$ cat src/rtl/expr_eval_if.sv
// expr_eval character-stream / result bundle.
// master drives the stream, slave is the evaluator.
interface expr_eval_if #(
  parameter int W       = 16,
  parameter int DEPTH_W = 4
);
  logic               en;
  logic [7:0]         in;
  logic               legal;
  logic [W-1:0]       value;
  logic [DEPTH_W-1:0] depth;
  logic               valid;
  logic               err;

  modport master (
    output en, in, legal,
    input  value, depth, valid, err
  );

  modport slave (
    input  en, in, legal,
    output value, depth, valid, err
  );
endinterface

$ cat src/rtl/expr_eval.sv
// Incremental '+'/'*' expression evaluator with a parenthesis stack.
// Define EXPR_EVAL_MINUS_EN to accept '-' (per-level sign bit).
module expr_eval #(
  parameter int W       = 16,
  parameter int DEPTH   = 8,
  parameter int DEPTH_W = 4
) (
  input logic        clk,
  input logic        clr,
  expr_eval_if.slave bus
);
  localparam int AW = (DEPTH > 1) ? $clog2(DEPTH) : 1;
  localparam logic [DEPTH_W-1:0] DMAX = DEPTH_W'(DEPTH);

  typedef struct packed {
    logic [W-1:0] s;
    logic [W-1:0] t;
    logic         h;
`ifdef EXPR_EVAL_MINUS_EN
    logic         g;
`endif
  } lvl_t;

  logic [W-1:0]       s_q, s_d, t_q, t_d;
  logic               h_q, h_d, n_q, n_d;
  logic               err_q, err_d;
  logic [DEPTH_W-1:0] dp_q, dp_d;
  lvl_t               stk_q [DEPTH];
  lvl_t               stk_d [DEPTH];
  lvl_t               top;
  logic [AW-1:0]      wr_idx, rd_idx;
  logic [W-1:0]       term, cur, fac;
  logic               is_dig, is_mul, is_add, is_opn, is_cls;
`ifdef EXPR_EVAL_MINUS_EN
  logic               g_q, g_d, is_sub;
  assign is_sub = (bus.in == 8'h2D);
`endif

  assign is_dig = (bus.in >= 8'h30) && (bus.in <= 8'h39);
  assign is_mul = (bus.in == 8'h2A);
  assign is_add = (bus.in == 8'h2B);
  assign is_opn = (bus.in == 8'h28);
  assign is_cls = (bus.in == 8'h29);
  assign fac    = W'(bus.in[3:0]);
  assign wr_idx = AW'(dp_q);
  assign rd_idx = AW'(dp_q - 1'b1);
  assign top    = stk_q[rd_idx];
  assign term   = h_q ? t_q : '0;

`ifdef EXPR_EVAL_MINUS_EN
  assign cur = g_q ? s_q - term : s_q + term;
`else
  assign cur = s_q + term;
`endif

  always_comb begin
    s_d   = s_q;
    t_d   = t_q;
    h_d   = h_q;
    n_d   = n_q;
    dp_d  = dp_q;
    err_d = err_q;
    stk_d = stk_q;
`ifdef EXPR_EVAL_MINUS_EN
    g_d   = g_q;
`endif
    if (bus.en && !err_q) begin
      n_d = 1'b1;
      unique case (1'b1)
        is_dig: begin
          t_d = t_q * fac;
          h_d = 1'b1;
        end
        is_mul: ;
        is_add: begin
          s_d = cur;
          t_d = W'(1);
          h_d = 1'b0;
`ifdef EXPR_EVAL_MINUS_EN
          g_d = 1'b0;
`endif
        end
`ifdef EXPR_EVAL_MINUS_EN
        is_sub: begin
          s_d = cur;
          t_d = W'(1);
          h_d = 1'b0;
          g_d = 1'b1;
        end
`endif
        is_opn: begin
          if (dp_q == DMAX) begin
            err_d = 1'b1;
          end else begin
            stk_d[wr_idx].s = s_q;
            stk_d[wr_idx].t = t_q;
            stk_d[wr_idx].h = h_q;
`ifdef EXPR_EVAL_MINUS_EN
            stk_d[wr_idx].g = g_q;
            g_d = 1'b0;
`endif
            dp_d = dp_q + 1'b1;
            s_d  = '0;
            t_d  = W'(1);
            h_d  = 1'b0;
          end
        end
        is_cls: begin
          if (dp_q == '0) begin
            err_d = 1'b1;
          end else begin
            // closed group value becomes a factor of the outer term
            s_d  = top.s;
            t_d  = top.t * cur;
            h_d  = 1'b1;
`ifdef EXPR_EVAL_MINUS_EN
            g_d  = top.g;
`endif
            dp_d = dp_q - 1'b1;
          end
        end
        default: err_d = 1'b1;
      endcase
    end
  end

  always_ff @(posedge clk) begin
    if (clr) begin
      s_q   <= '0;
      t_q   <= W'(1);
      h_q   <= 1'b0;
      n_q   <= 1'b0;
      dp_q  <= '0;
      err_q <= 1'b0;
`ifdef EXPR_EVAL_MINUS_EN
      g_q   <= 1'b0;
`endif
    end else begin
      s_q   <= s_d;
      t_q   <= t_d;
      h_q   <= h_d;
      n_q   <= n_d;
      dp_q  <= dp_d;
      err_q <= err_d;
`ifdef EXPR_EVAL_MINUS_EN
      g_q   <= g_d;
`endif
    end
  end

  always_ff @(posedge clk) begin
    stk_q <= stk_d;
  end

  assign bus.value = cur;
  assign bus.depth = dp_q;
  assign bus.err   = err_q;
  assign bus.valid = bus.legal & n_q & (dp_q == '0) & ~err_q;
endmodule

$ cat src/flat_wrapper.sv
// flat-port wrapper written by rule: the top's interface ports become plain ports
module expr_eval_flat 
#(
  parameter int W       = 16,
  parameter int DEPTH   = 8,
  parameter int DEPTH_W = 4
)
  (clk, clr, bus_en, bus_in, bus_legal, bus_value, bus_depth, bus_valid, bus_err);
  expr_eval_if #(.W(W), .DEPTH_W(DEPTH_W)) bus_i ();
  input logic clk;
  input logic clr;
  input wire logic [$bits(bus_i.en)-1:0] bus_en;
  input wire logic [$bits(bus_i.in)-1:0] bus_in;
  input wire logic [$bits(bus_i.legal)-1:0] bus_legal;
  output wire logic [$bits(bus_i.value)-1:0] bus_value;
  output wire logic [$bits(bus_i.depth)-1:0] bus_depth;
  output wire logic [$bits(bus_i.valid)-1:0] bus_valid;
  output wire logic [$bits(bus_i.err)-1:0] bus_err;
  assign bus_i.en = bus_en;
  assign bus_i.in = bus_in;
  assign bus_i.legal = bus_legal;
  assign bus_value = bus_i.value;
  assign bus_depth = bus_i.depth;
  assign bus_valid = bus_i.valid;
  assign bus_err = bus_i.err;
  expr_eval #(.W(W), .DEPTH(DEPTH), .DEPTH_W(DEPTH_W)) u_core (.clk(clk), .clr(clr), .bus(bus_i));
endmodule
$ cat config.mk
export PLATFORM = asap7
export DESIGN_NAME = expr_eval_flat
export DESIGN_NICKNAME = d
export VERILOG_FILES = /design/src/rtl/expr_eval_if.sv /design/src/rtl/expr_eval.sv /design/src/flat_wrapper.sv
export SDC_FILE = /design/constraint.sdc
export NUM_CORES = 1
export LEC_CHECK = 0
export BUFFER_PORTS_ARGS = -buffer_cell BUFx2_ASAP7_75t_R
export CAP_MARGIN = 40
export CORE_ASPECT_RATIO = 0.8
export CORE_MARGIN = 1
export CORE_UTILIZATION = 59
export CORNER = WC
export CTS_BUF_LIST = BUFx8_ASAP7_75t_R
export CTS_CLUSTER_SIZE = 24
export DETAILED_ROUTE_END_ITERATION = 8
export GPL_TIMING_DRIVEN = 0
export PLACE_DENSITY = 0.79
export SLEW_MARGIN = 20
export SYNTH_ARGS = -nofsm -noshare
export SYNTH_HDL_FRONTEND = slang
export SYNTH_SLANG_ARGS = --single-unit
$ cat constraint.sdc
# times in ps, capacitances in fF
create_clock -name clk -period 1930 [get_ports clk]
set_clock_uncertainty 20 [all_clocks]
set_input_delay 193 -clock clk [delete_from_list [all_inputs] [get_ports clk]]
set_output_delay 193 -clock clk [all_outputs]
set_load 2 [all_outputs]
==> run summary, run 1 <==
The required time reported for the critical path endpoint is 2021 ps. The number of different library cells used by synthesis comes to 39. The logs give 3.61 mm for the total M3 wirelength after detailed routing and 29 for the largest net degree at the start of global routing. The H-tree was split into 2 levels. The power share of the sequential group is 51.9%. The clock sink count is 295, and the number of buffers added by the clock tree synthesis step is 36.

Net switching is 22.3% of the power. The detailed router finished its first iteration with 605 violations. Overall power consumption after layout is estimated at 282 µW.

Endpoint kind of the worst setup timing path: a register. The actual transition at the worst max-transition pin was 178 ps; the routed wire length was 7.88 mm. Counting the fill cells in the layout gives 2568.

The clock input transition at the sequential cells of the worst setup and hold paths is 24 ps, and the global-route wire length before repair is 11.5 mm. The run gives 184 µm² as the area taken by multi-input logic gates. For this run, design rule violations remaining after detail routing come to 0. The most frequent cell on the critical path is XNOR2x2_ASAP7_75t_R. The final critical delay including setup and external delays was 1878 ps; the areal power density over the cells was 883 nW/µm². The tools report the half-perimeter wire length after detailed placement as 6.02 mm.

Summed over its instances, the top area cell type makes up 28.6% of the synthesized netlist area. Wire segments on M4 add up to 1.39 mm in the final route. Weighted congestion at the end of routability-driven global placement: 0.633. The detail route stage leaves a number of antenna-violating nets equal to 0. The internal power component was 214 µW. Input and output buffers added on the ports amount to 30. In this run the worst path has a maximum fanout of 6. For the final hold violation count, the log shows 0.

The critical path's largest stage delay is 104 ps, and the number of placed I/O pins is 34. The worst pin sits at a relative slew slack of 44.4%. The net count of the finished layout is 2712.

The region available for standard cell placement spans 503 µm². Across all setup checks in the final design, the least slack found is 52.3 ps. The logs give 22667 for the routed via count and 63.0 µW for the switching component of the power. The nature of the critical path startpoint was a register. The tree is rooted in a BUFx8_ASAP7_75t_R. Once the floorplan was initialized, standard cells occupied 59.8% of the core. TritonCTS built the clock tree. The sequential cell area is 86.0 µm², and the fraction of synthesis flops using an asynchronous set or reset pin is 0%. The total iterations of the first detailed-routing run came out at 4. Setup violations remaining at the end of the flow were counted as 0.

The detailed router put a total of 2.73 mm of wire on M2. The number of nets produced by synthesis came out at 2616. The routed via count divided by cell count was 8.08; the post-synthesis cell area was 301 µm². The number of antenna diodes in the final layout is 0.

For the final number of max-transition violations, the log shows 0. From bottom edge to top edge, the die measures 22.2 µm. Synthesis produced a netlist whose cell count is 2496. Relative to the synthesized area, the layout overhead comes to 6.40%.

Before CTS, the worst setup slack after placement is -190 ps. In the synthesized netlist the dominant register cell turns out to be DFFHQNx1_ASAP7_75t_R. The cell family contributing the most delay on the critical path is XOR/XNOR gates. Top cell type by total area after synthesis: DFFHQNx1_ASAP7_75t_R. A synthesized cell averages 0.120 µm². By area the synthesized netlist is led by DFFHQNx1_ASAP7_75t_R (29%), NAND2x1_ASAP7_75t_R (10%), OA21x2_ASAP7_75t_R (8.7%).

The share of layout cells above drive strength 1 was 43.3%. Across the run, the number of max-cap violations was 0. Setup repair after global routing left no endpoint under its margin. The cell at the slowest stage of the critical path was FAx1_ASAP7_75t_R. Counting instances in the post-synthesis netlist gives the leading cell types as NAND2x1_ASAP7_75t_R (358), INVx1_ASAP7_75t_R (312), DFFHQNx1_ASAP7_75t_R (295). Clock latency on the worst-skew pair, taken at its later pin, is 122 ps. The number of synthesis warnings was 1; the combinational power share was 7.1%. For the worst setup path, the data arrival time is 1969 ps.

The tools report the worst supply voltage drop on vdd as 0.000533 V. For the final routed database, the setup TNS stands at 0 ps. Timing would allow up to 533 MHz. The static leakage power was 5.02 µW; the number of global-route vias before repair was 19715. The clock network burns 41.0% of the power. The share of the cycle needed by the critical path after routing came out at 97.3%. Most numerous cell in the Yosys netlist: NAND2x1_ASAP7_75t_R. In this run the worst hold path is classified as reg2reg.

The floorplan die area is 604 µm², and the overall die width is 27.2 µm. By startpoint and endpoint, the worst setup path is classified as reg2reg. After global routing the overflow that remains totals 0. The run gives 3 as the number of buffers on the longest clock path. In this run the core area contains 74 standard-cell rows. After synthesis the netlist holds a flip-flop and latch count of 295.

The run gives 28.6% as the share of synthesized area occupied by flip-flops and latches. The flow ran to the end, and the final reports show no timing, DRC or antenna violations. The total routing usage reported by global routing is 15.6%. The routed wire length per instance was 2.81 µm; the number of buffer and inverter instances along the worst setup path was 7.
==> layout make-up <==
| type | count | area share, % |
|---|---|---|
| well taps | 186 | 1.70 |
| repair buffers | 66 | 1.58 |
| multi-input cells | 1667 | 57.5 |
| inverters | 318 | 4.39 |
| plain buffers | 208 | 5.19 |
| clock buffers | 44 | 2.41 |
| clock inverters | 20 | 0.333 |
| flip-flops and latches | 295 | 26.9 |
==> cells in the final DEF (no fill, tap or decap), types with 33 or more instances in the layout <==
| cell | count |
|---|---|
| BUFx2_ASAP7_75t_R | 240 |
| FAx1_ASAP7_75t_R | 108 |
| NAND2x1_ASAP7_75t_R | 358 |
| NOR2x1_ASAP7_75t_R | 44 |
| DFFHQNx1_ASAP7_75t_R | 295 |
| MAJx2_ASAP7_75t_R | 35 |
| INVx1_ASAP7_75t_R | 326 |
| OR3x1_ASAP7_75t_R | 103 |
| OA21x2_ASAP7_75t_R | 256 |
| OA211x2_ASAP7_75t_R | 155 |
| AO21x1_ASAP7_75t_R | 95 |
| XOR2x2_ASAP7_75t_R | 33 |
| AND2x2_ASAP7_75t_R | 188 |
| AND3x1_ASAP7_75t_R | 61 |
| XNOR2x2_ASAP7_75t_R | 103 |
| BUFx8_ASAP7_75t_R | 44 |
==> layer usage <==
metal | global-route usage [%] | part of all wire [%] | up-vias
M6 | 0 | 0 | 0
M4 | 4.63 | 18 | 167
M5 | 2.35 | 2.0 | 0
M1 | - | - | 7967
M7 | 0 | 0 | -
M2 | 39.2 | 35 | 12570
M3 | 29.8 | 46 | 1963
==> power groups by stage <==
stage | logic (µW) | registers [µW] | clock network (µW)
2_1_floorplan | 17.1 | 151 | 0
3_3_place_gp | 19.4 | 151 | 0
3_5_place_dp | 19.6 | 151 | 0
4_1_cts | 19.7 | 147 | 114
5_1_grt | 20.7 | 147 | 120
6_report | 20.1 | 147 | 116
==> repair_timing <==
action | 4_1_cts | 5_1_grt
setup endpoints to repair | 2 | 1
hold buffers | 0 | 0
resized for setup | 3 | 19
pin swaps | 10 | 37
setup buffers | 8 | 26
==> metrics by stage <==
step,utilization (%),hold slack (ps),area [µm²],instances
finish,63.6,59.5,320,2804
global route,63.6,63.6,320,2804
detailed placement,61.3,59.6,308,2714
CTS,63.1,59.9,317,2783
floorplan,-,56.4,301,2496
global placement,61.3,58.8,308,2712
==> cell families after synthesis <==
| group | count (synthesis) | synth area share, % |
|---|---|---|
| buf+inv | 534 | 10.3 |
| xor+xnor | 149 | 8.02 |
| fa+ha+maj | 143 | 8.86 |
| flops | 295 | 28.6 |
| simple gates | 791 | 23.2 |
| compound gates | 584 | 21.1 |
==> final timing paths <==
check / depth (start not counted) / end / startpoint / slack [ps]
min: 1 / u_core.stk_q[27] / u_core.stk_q[27] / 59
max: 37 / u_core.t_q[15] / u_core.h_q / 52
max reg2reg: 37 / u_core.t_q[15] / u_core.h_q / 52
min reg2reg: 1 / u_core.stk_q[27] / u_core.stk_q[27] / 59
==> worst register-to-register path, delay by kind of cell, from the launching register on <==
| kind | cells | stage delay, ps |
|---|---|---|
| AO/OA/AOI/OAI | 6 | 269 |
| XOR/XNOR | 15 | 702 |
| adder cells (fa/ha/maj) | 5 | 344 |
| buffers and inverters | 7 | 244 |
| flip-flops | 1 | 95 |
| AND/OR/NAND/NOR | 4 | 194 |
==> sequential cells by signal, indices dropped and copies added (netlist names) <==
register and cells:
u_core.s_q 16, u_core.bus.err 1, u_core.t_q 16, u_core.bus.depth 4
u_core.n_q 1, u_core.h_q 1, u_core.stk_q 256
No activity file was read; power rests on OpenSTA's default activity.
==> run 2: changes to the inputs <==
- CORE_UTILIZATION: 59 -> 61
- PLACE_DENSITY: 0.79 -> 0.78
- clock period: 1930 -> 1750 ps (I/O delays scaled with it)
==> run 2 against run 1 <==
Compared with the run above: critical endpoint unchanged; via count is 0.53% higher; power is 8.0% higher; maximum frequency is 3.2% higher; first-iteration DRC count is 15% lower; global-route usage is 0.35 points higher; the run now ends with negative setup slack unresolved; highest routed layer is now M7; worst hold slack better by 0.35 ps.
==> run summary, run 2 (synthesized netlist as in run 1, its figures left out) <==
The number of buffers on the longest clock path is 3 (unchanged). The global-route wire length before repair came out at 11.6 mm (was 11.5 mm). The run gives 19884 (was 19715) as the number of global-route vias before repair.

The number of buffer cells added on primary ports is 30 (unchanged), and the share of the cycle needed by the critical path after routing is 104% (was 97.3%). The count of routing violations after the opening detailed-route iteration came out at 512 (was 605). TritonCTS built the clock tree.

The routed wire length per instance works out to 2.86 µm (was 2.81 µm). The critical path's largest stage delay is 96 ps (was 104 ps). The run gives 5.05 µW (was 5.02 µW) as the static leakage power.

The final worst setup slack was -70.3 ps (was 52.3 ps). The number of H-tree levels is 2 (unchanged), and the number of cells on the worst reg-to-reg path is 34 (was 37). The largest net degree at the start of global routing was 29 (unchanged); the remaining antenna violation count was 0 (unchanged). Critical path endpoint: u_core.t_q[15] (unchanged).

For the total overflow reported by the global router, the log shows 0 (unchanged). The count of standard-cell rows came out at 73 (was 74). The path class of the lowest-slack min-delay path was reg2reg (unchanged). The routed via count divided by cell count was 8.25 (was 8.08). For the weighted congestion at the end of routability-driven global placement, the log shows 0.621 (was 0.633). The routed wire length was 7.90 mm (was 7.88 mm). The nature of the critical path startpoint is a register (unchanged). Endpoint kind of the worst setup timing path: a register (unchanged). The area of the core came out at 489 µm² (was 503 µm²).

Clock sink count: 295 (unchanged). The reg-to-reg critical path endpoint is u_core.t_q[15] (unchanged). The post-route setup TNS was -70.3 ps (was 0 ps). Final hold violation count: 0 (unchanged). Most common cell after layout, fill and taps aside: NAND2x1_ASAP7_75t_R (unchanged). The flip-flop count of the largest register after layout came out at 256 (unchanged). For the count of final setup violators, the log shows 1 (was 0).

The count of hold buffers inserted by post-cts repair is 0 (unchanged). The final number of max-transition violations came out at 0 (unchanged). For the worst supply voltage drop on vdd, the log shows 0.000534 V (was 0.000533 V). The total number of nets in the final design is 2718 (was 2712). The actual transition at the worst max-transition pin came out at 189 ps (was 178 ps). The final critical delay including setup and external delays is 1820 ps (was 1878 ps), and the floorplan die area is 586 µm² (was 604 µm²). The cell depth of the worst hold path works out to 1 (unchanged).

The tools report the root cell of the clock tree as BUFx8_ASAP7_75t_R (unchanged). The number of placed I/O pins was 34 (unchanged). For the initial core utilization, the log shows 61.5% (was 59.8%). The floorplan die height is 21.9 µm (was 22.2 µm). The run finished, with violations left.

The category of the critical setup timing path is reg2reg (unchanged). The launch instance of the worst register-to-register path was u_core.bus.depth[0] (was u_core.h_q). The logs give 0 (unchanged) for the number of maximum-capacitance constraint violations and 2579 (was 2568) for the total of fill cells in the finished design. The number of antenna repair diodes was 0 (unchanged). The area growth from synthesis to layout is 6.23% (was 6.40%), and the core utilization of the finished layout is 65.3% (was 63.6%). The clock latency on the worst-skew pair came out at 123 ps (was 122 ps). The clock input transition at the sequential cells of the worst setup and hold paths was 23 ps (was 24 ps); the number of buffers added by the clock tree synthesis step was 37 (was 36). The most frequent cell on the critical path is MAJx2_ASAP7_75t_R (was XNOR2x2_ASAP7_75t_R).

For the post-route DRC violation count, the log shows 0 (unchanged). The launching instance or port of the critical path was u_core.bus.depth[0] (was u_core.h_q). The half-perimeter wire length after detailed placement is 5.98 mm (was 6.02 mm). Worst-path maximum fanout: 14 (was 6). Largest registers: u_core.stk_q (256), u_core.s_q (16), u_core.t_q (16) (unchanged).

The run gives 40.9% (was 44.4%) as the max-slew headroom at the worst pin. The worst hold path startpoint is u_core.stk_q[17] (was u_core.stk_q[27]). The number of standard cells in the final layout excluding fillers came out at 2763 (was 2804).

The fmax was 549 MHz (was 533 MHz). The share of layout cells above drive strength 1 is 43.4% (was 43.3%), and the cell count after placement is 2675 (was 2714). The logs give 4 (unchanged) for the total iterations of the first detailed-routing run and 15.9% (was 15.6%) for the total routing usage reported by global routing. The cell at the slowest stage of the critical path is FAx1_ASAP7_75t_R (unchanged). The run gives 1833 ps (was 2021 ps) as the required time reported for the critical path endpoint. Setup repair after global routing could not meet its margin everywhere.

Register with the most flip-flops: u_core.stk_q (unchanged). The checks that failed: negative setup slack. The overall die width is 26.8 µm (was 27.2 µm).

The areal power density over the cells came out at 955 nW/µm² (was 883 nW/µm²). Commonest cells after routing, fill and taps aside: NAND2x1_ASAP7_75t_R (358), INVx1_ASAP7_75t_R (324), DFFHQNx1_ASAP7_75t_R (295) (was NAND2x1_ASAP7_75t_R (358), INVx1_ASAP7_75t_R (326), DFFHQNx1_ASAP7_75t_R (295)). For the routed via count, the log shows 22787 (was 22667). For the arrival time at the worst endpoint, the log shows 1903 ps (was 1969 ps). The slack of the worst reg-to-reg path came out at -70 ps (was 52 ps).
run 2: cell count changes in the layout (fill, tap and decap cells not counted), moves of 2 or more:
cell,before,now
BUFx12f_ASAP7_75t_R,3,5
OR3x1_ASAP7_75t_R,103,100
BUFx8_ASAP7_75t_R,44,42
BUFx4f_ASAP7_75t_R,5,9
BUFx2_ASAP7_75t_R,240,234
INVx1_ASAP7_75t_R,326,324
AND2x2_ASAP7_75t_R,188,186
BUFx6f_ASAP7_75t_R,9,13
OR3x2_ASAP7_75t_R,0,3
AND2x4_ASAP7_75t_R,1,4
run 2: metrics by stage:
| stage | power [µW] | cell area, µm² | hold slack [ps] | setup WS [ps] |
|---|---|---|---|---|
| floorplan | 185 | 301 | 56.4 | -76.9 |
| global placement | 188 | 308 | 58.6 | -252 |
| detailed placement | 188 | 308 | 59.4 | -260 |
| CTS | 304 | 319 | 60.1 | -51.2 |
| global route | 311 | 319 | 62.7 | -116 |
| finish | 305 | 319 | 59.8 | -70.3 |
run 2: critical path, delay by kind of cell, from the launching register on:
kind | cells | cell delay (ps)
adders and majority gates | 12 | 683
xor gates and xnor gates | 7 | 330
buffers and inverters | 8 | 304
and+or+nand+nor | 4 | 205
AOI/OAI and AO/OA | 3 | 155
DFF | 1 | 86
run 2: final cells by class:
type	count	area (µm²)	share of cell area, %
Clock inverter	16	0.758	0.237
Multi-Input combinational cell	1667	184	57.6
Clock buffer	42	7.35	2.30
Sequential cell	295	86.0	26.9
Buffer	209	17.6	5.53
Tap cell	146	4.26	1.33
Timing Repair Buffer	70	5.28	1.65
Inverter	318	14.1	4.40
run 2: how the worst min path moves through the flow:
stage                       endpoint  slack (ps)
global placement    u_core.stk_q[27]          59
floorplan                 u_core.n_q          56
detailed placement  u_core.stk_q[32]          59
CTS                 u_core.stk_q[17]          60
finish              u_core.stk_q[17]          60
global route        u_core.stk_q[27]          63
run 2: report_power, final:
group          total, µW  switching [µW]  internal (µW)
Clock                121            56.4           64.8
Combinational       21.9            9.33           8.54
Sequential           162            1.23            160
run 2: metal layers:
layer | track usage (%) | vias up | routed length [µm] | part of all wire (%)
M7 | 0 | - | 1 | 0.013
M6 | 0 | 2 | 12 | 0.15
M5 | 2.27 | 6 | 132 | 1.7
M4 | 6.58 | 163 | 1440 | 18
M3 | 30.1 | 2053 | 3590 | 45
M2 | 38.9 | 12595 | 2730 | 35
M1 | - | 7968 | - | -
run 2: repair_timing:
item | 4_1_cts | 5_1_grt
resized for setup | 30 | 17
endpoints found under the setup margin | 4 | 2
setup buffers | 35 | 2
pin swaps | 45 | 9
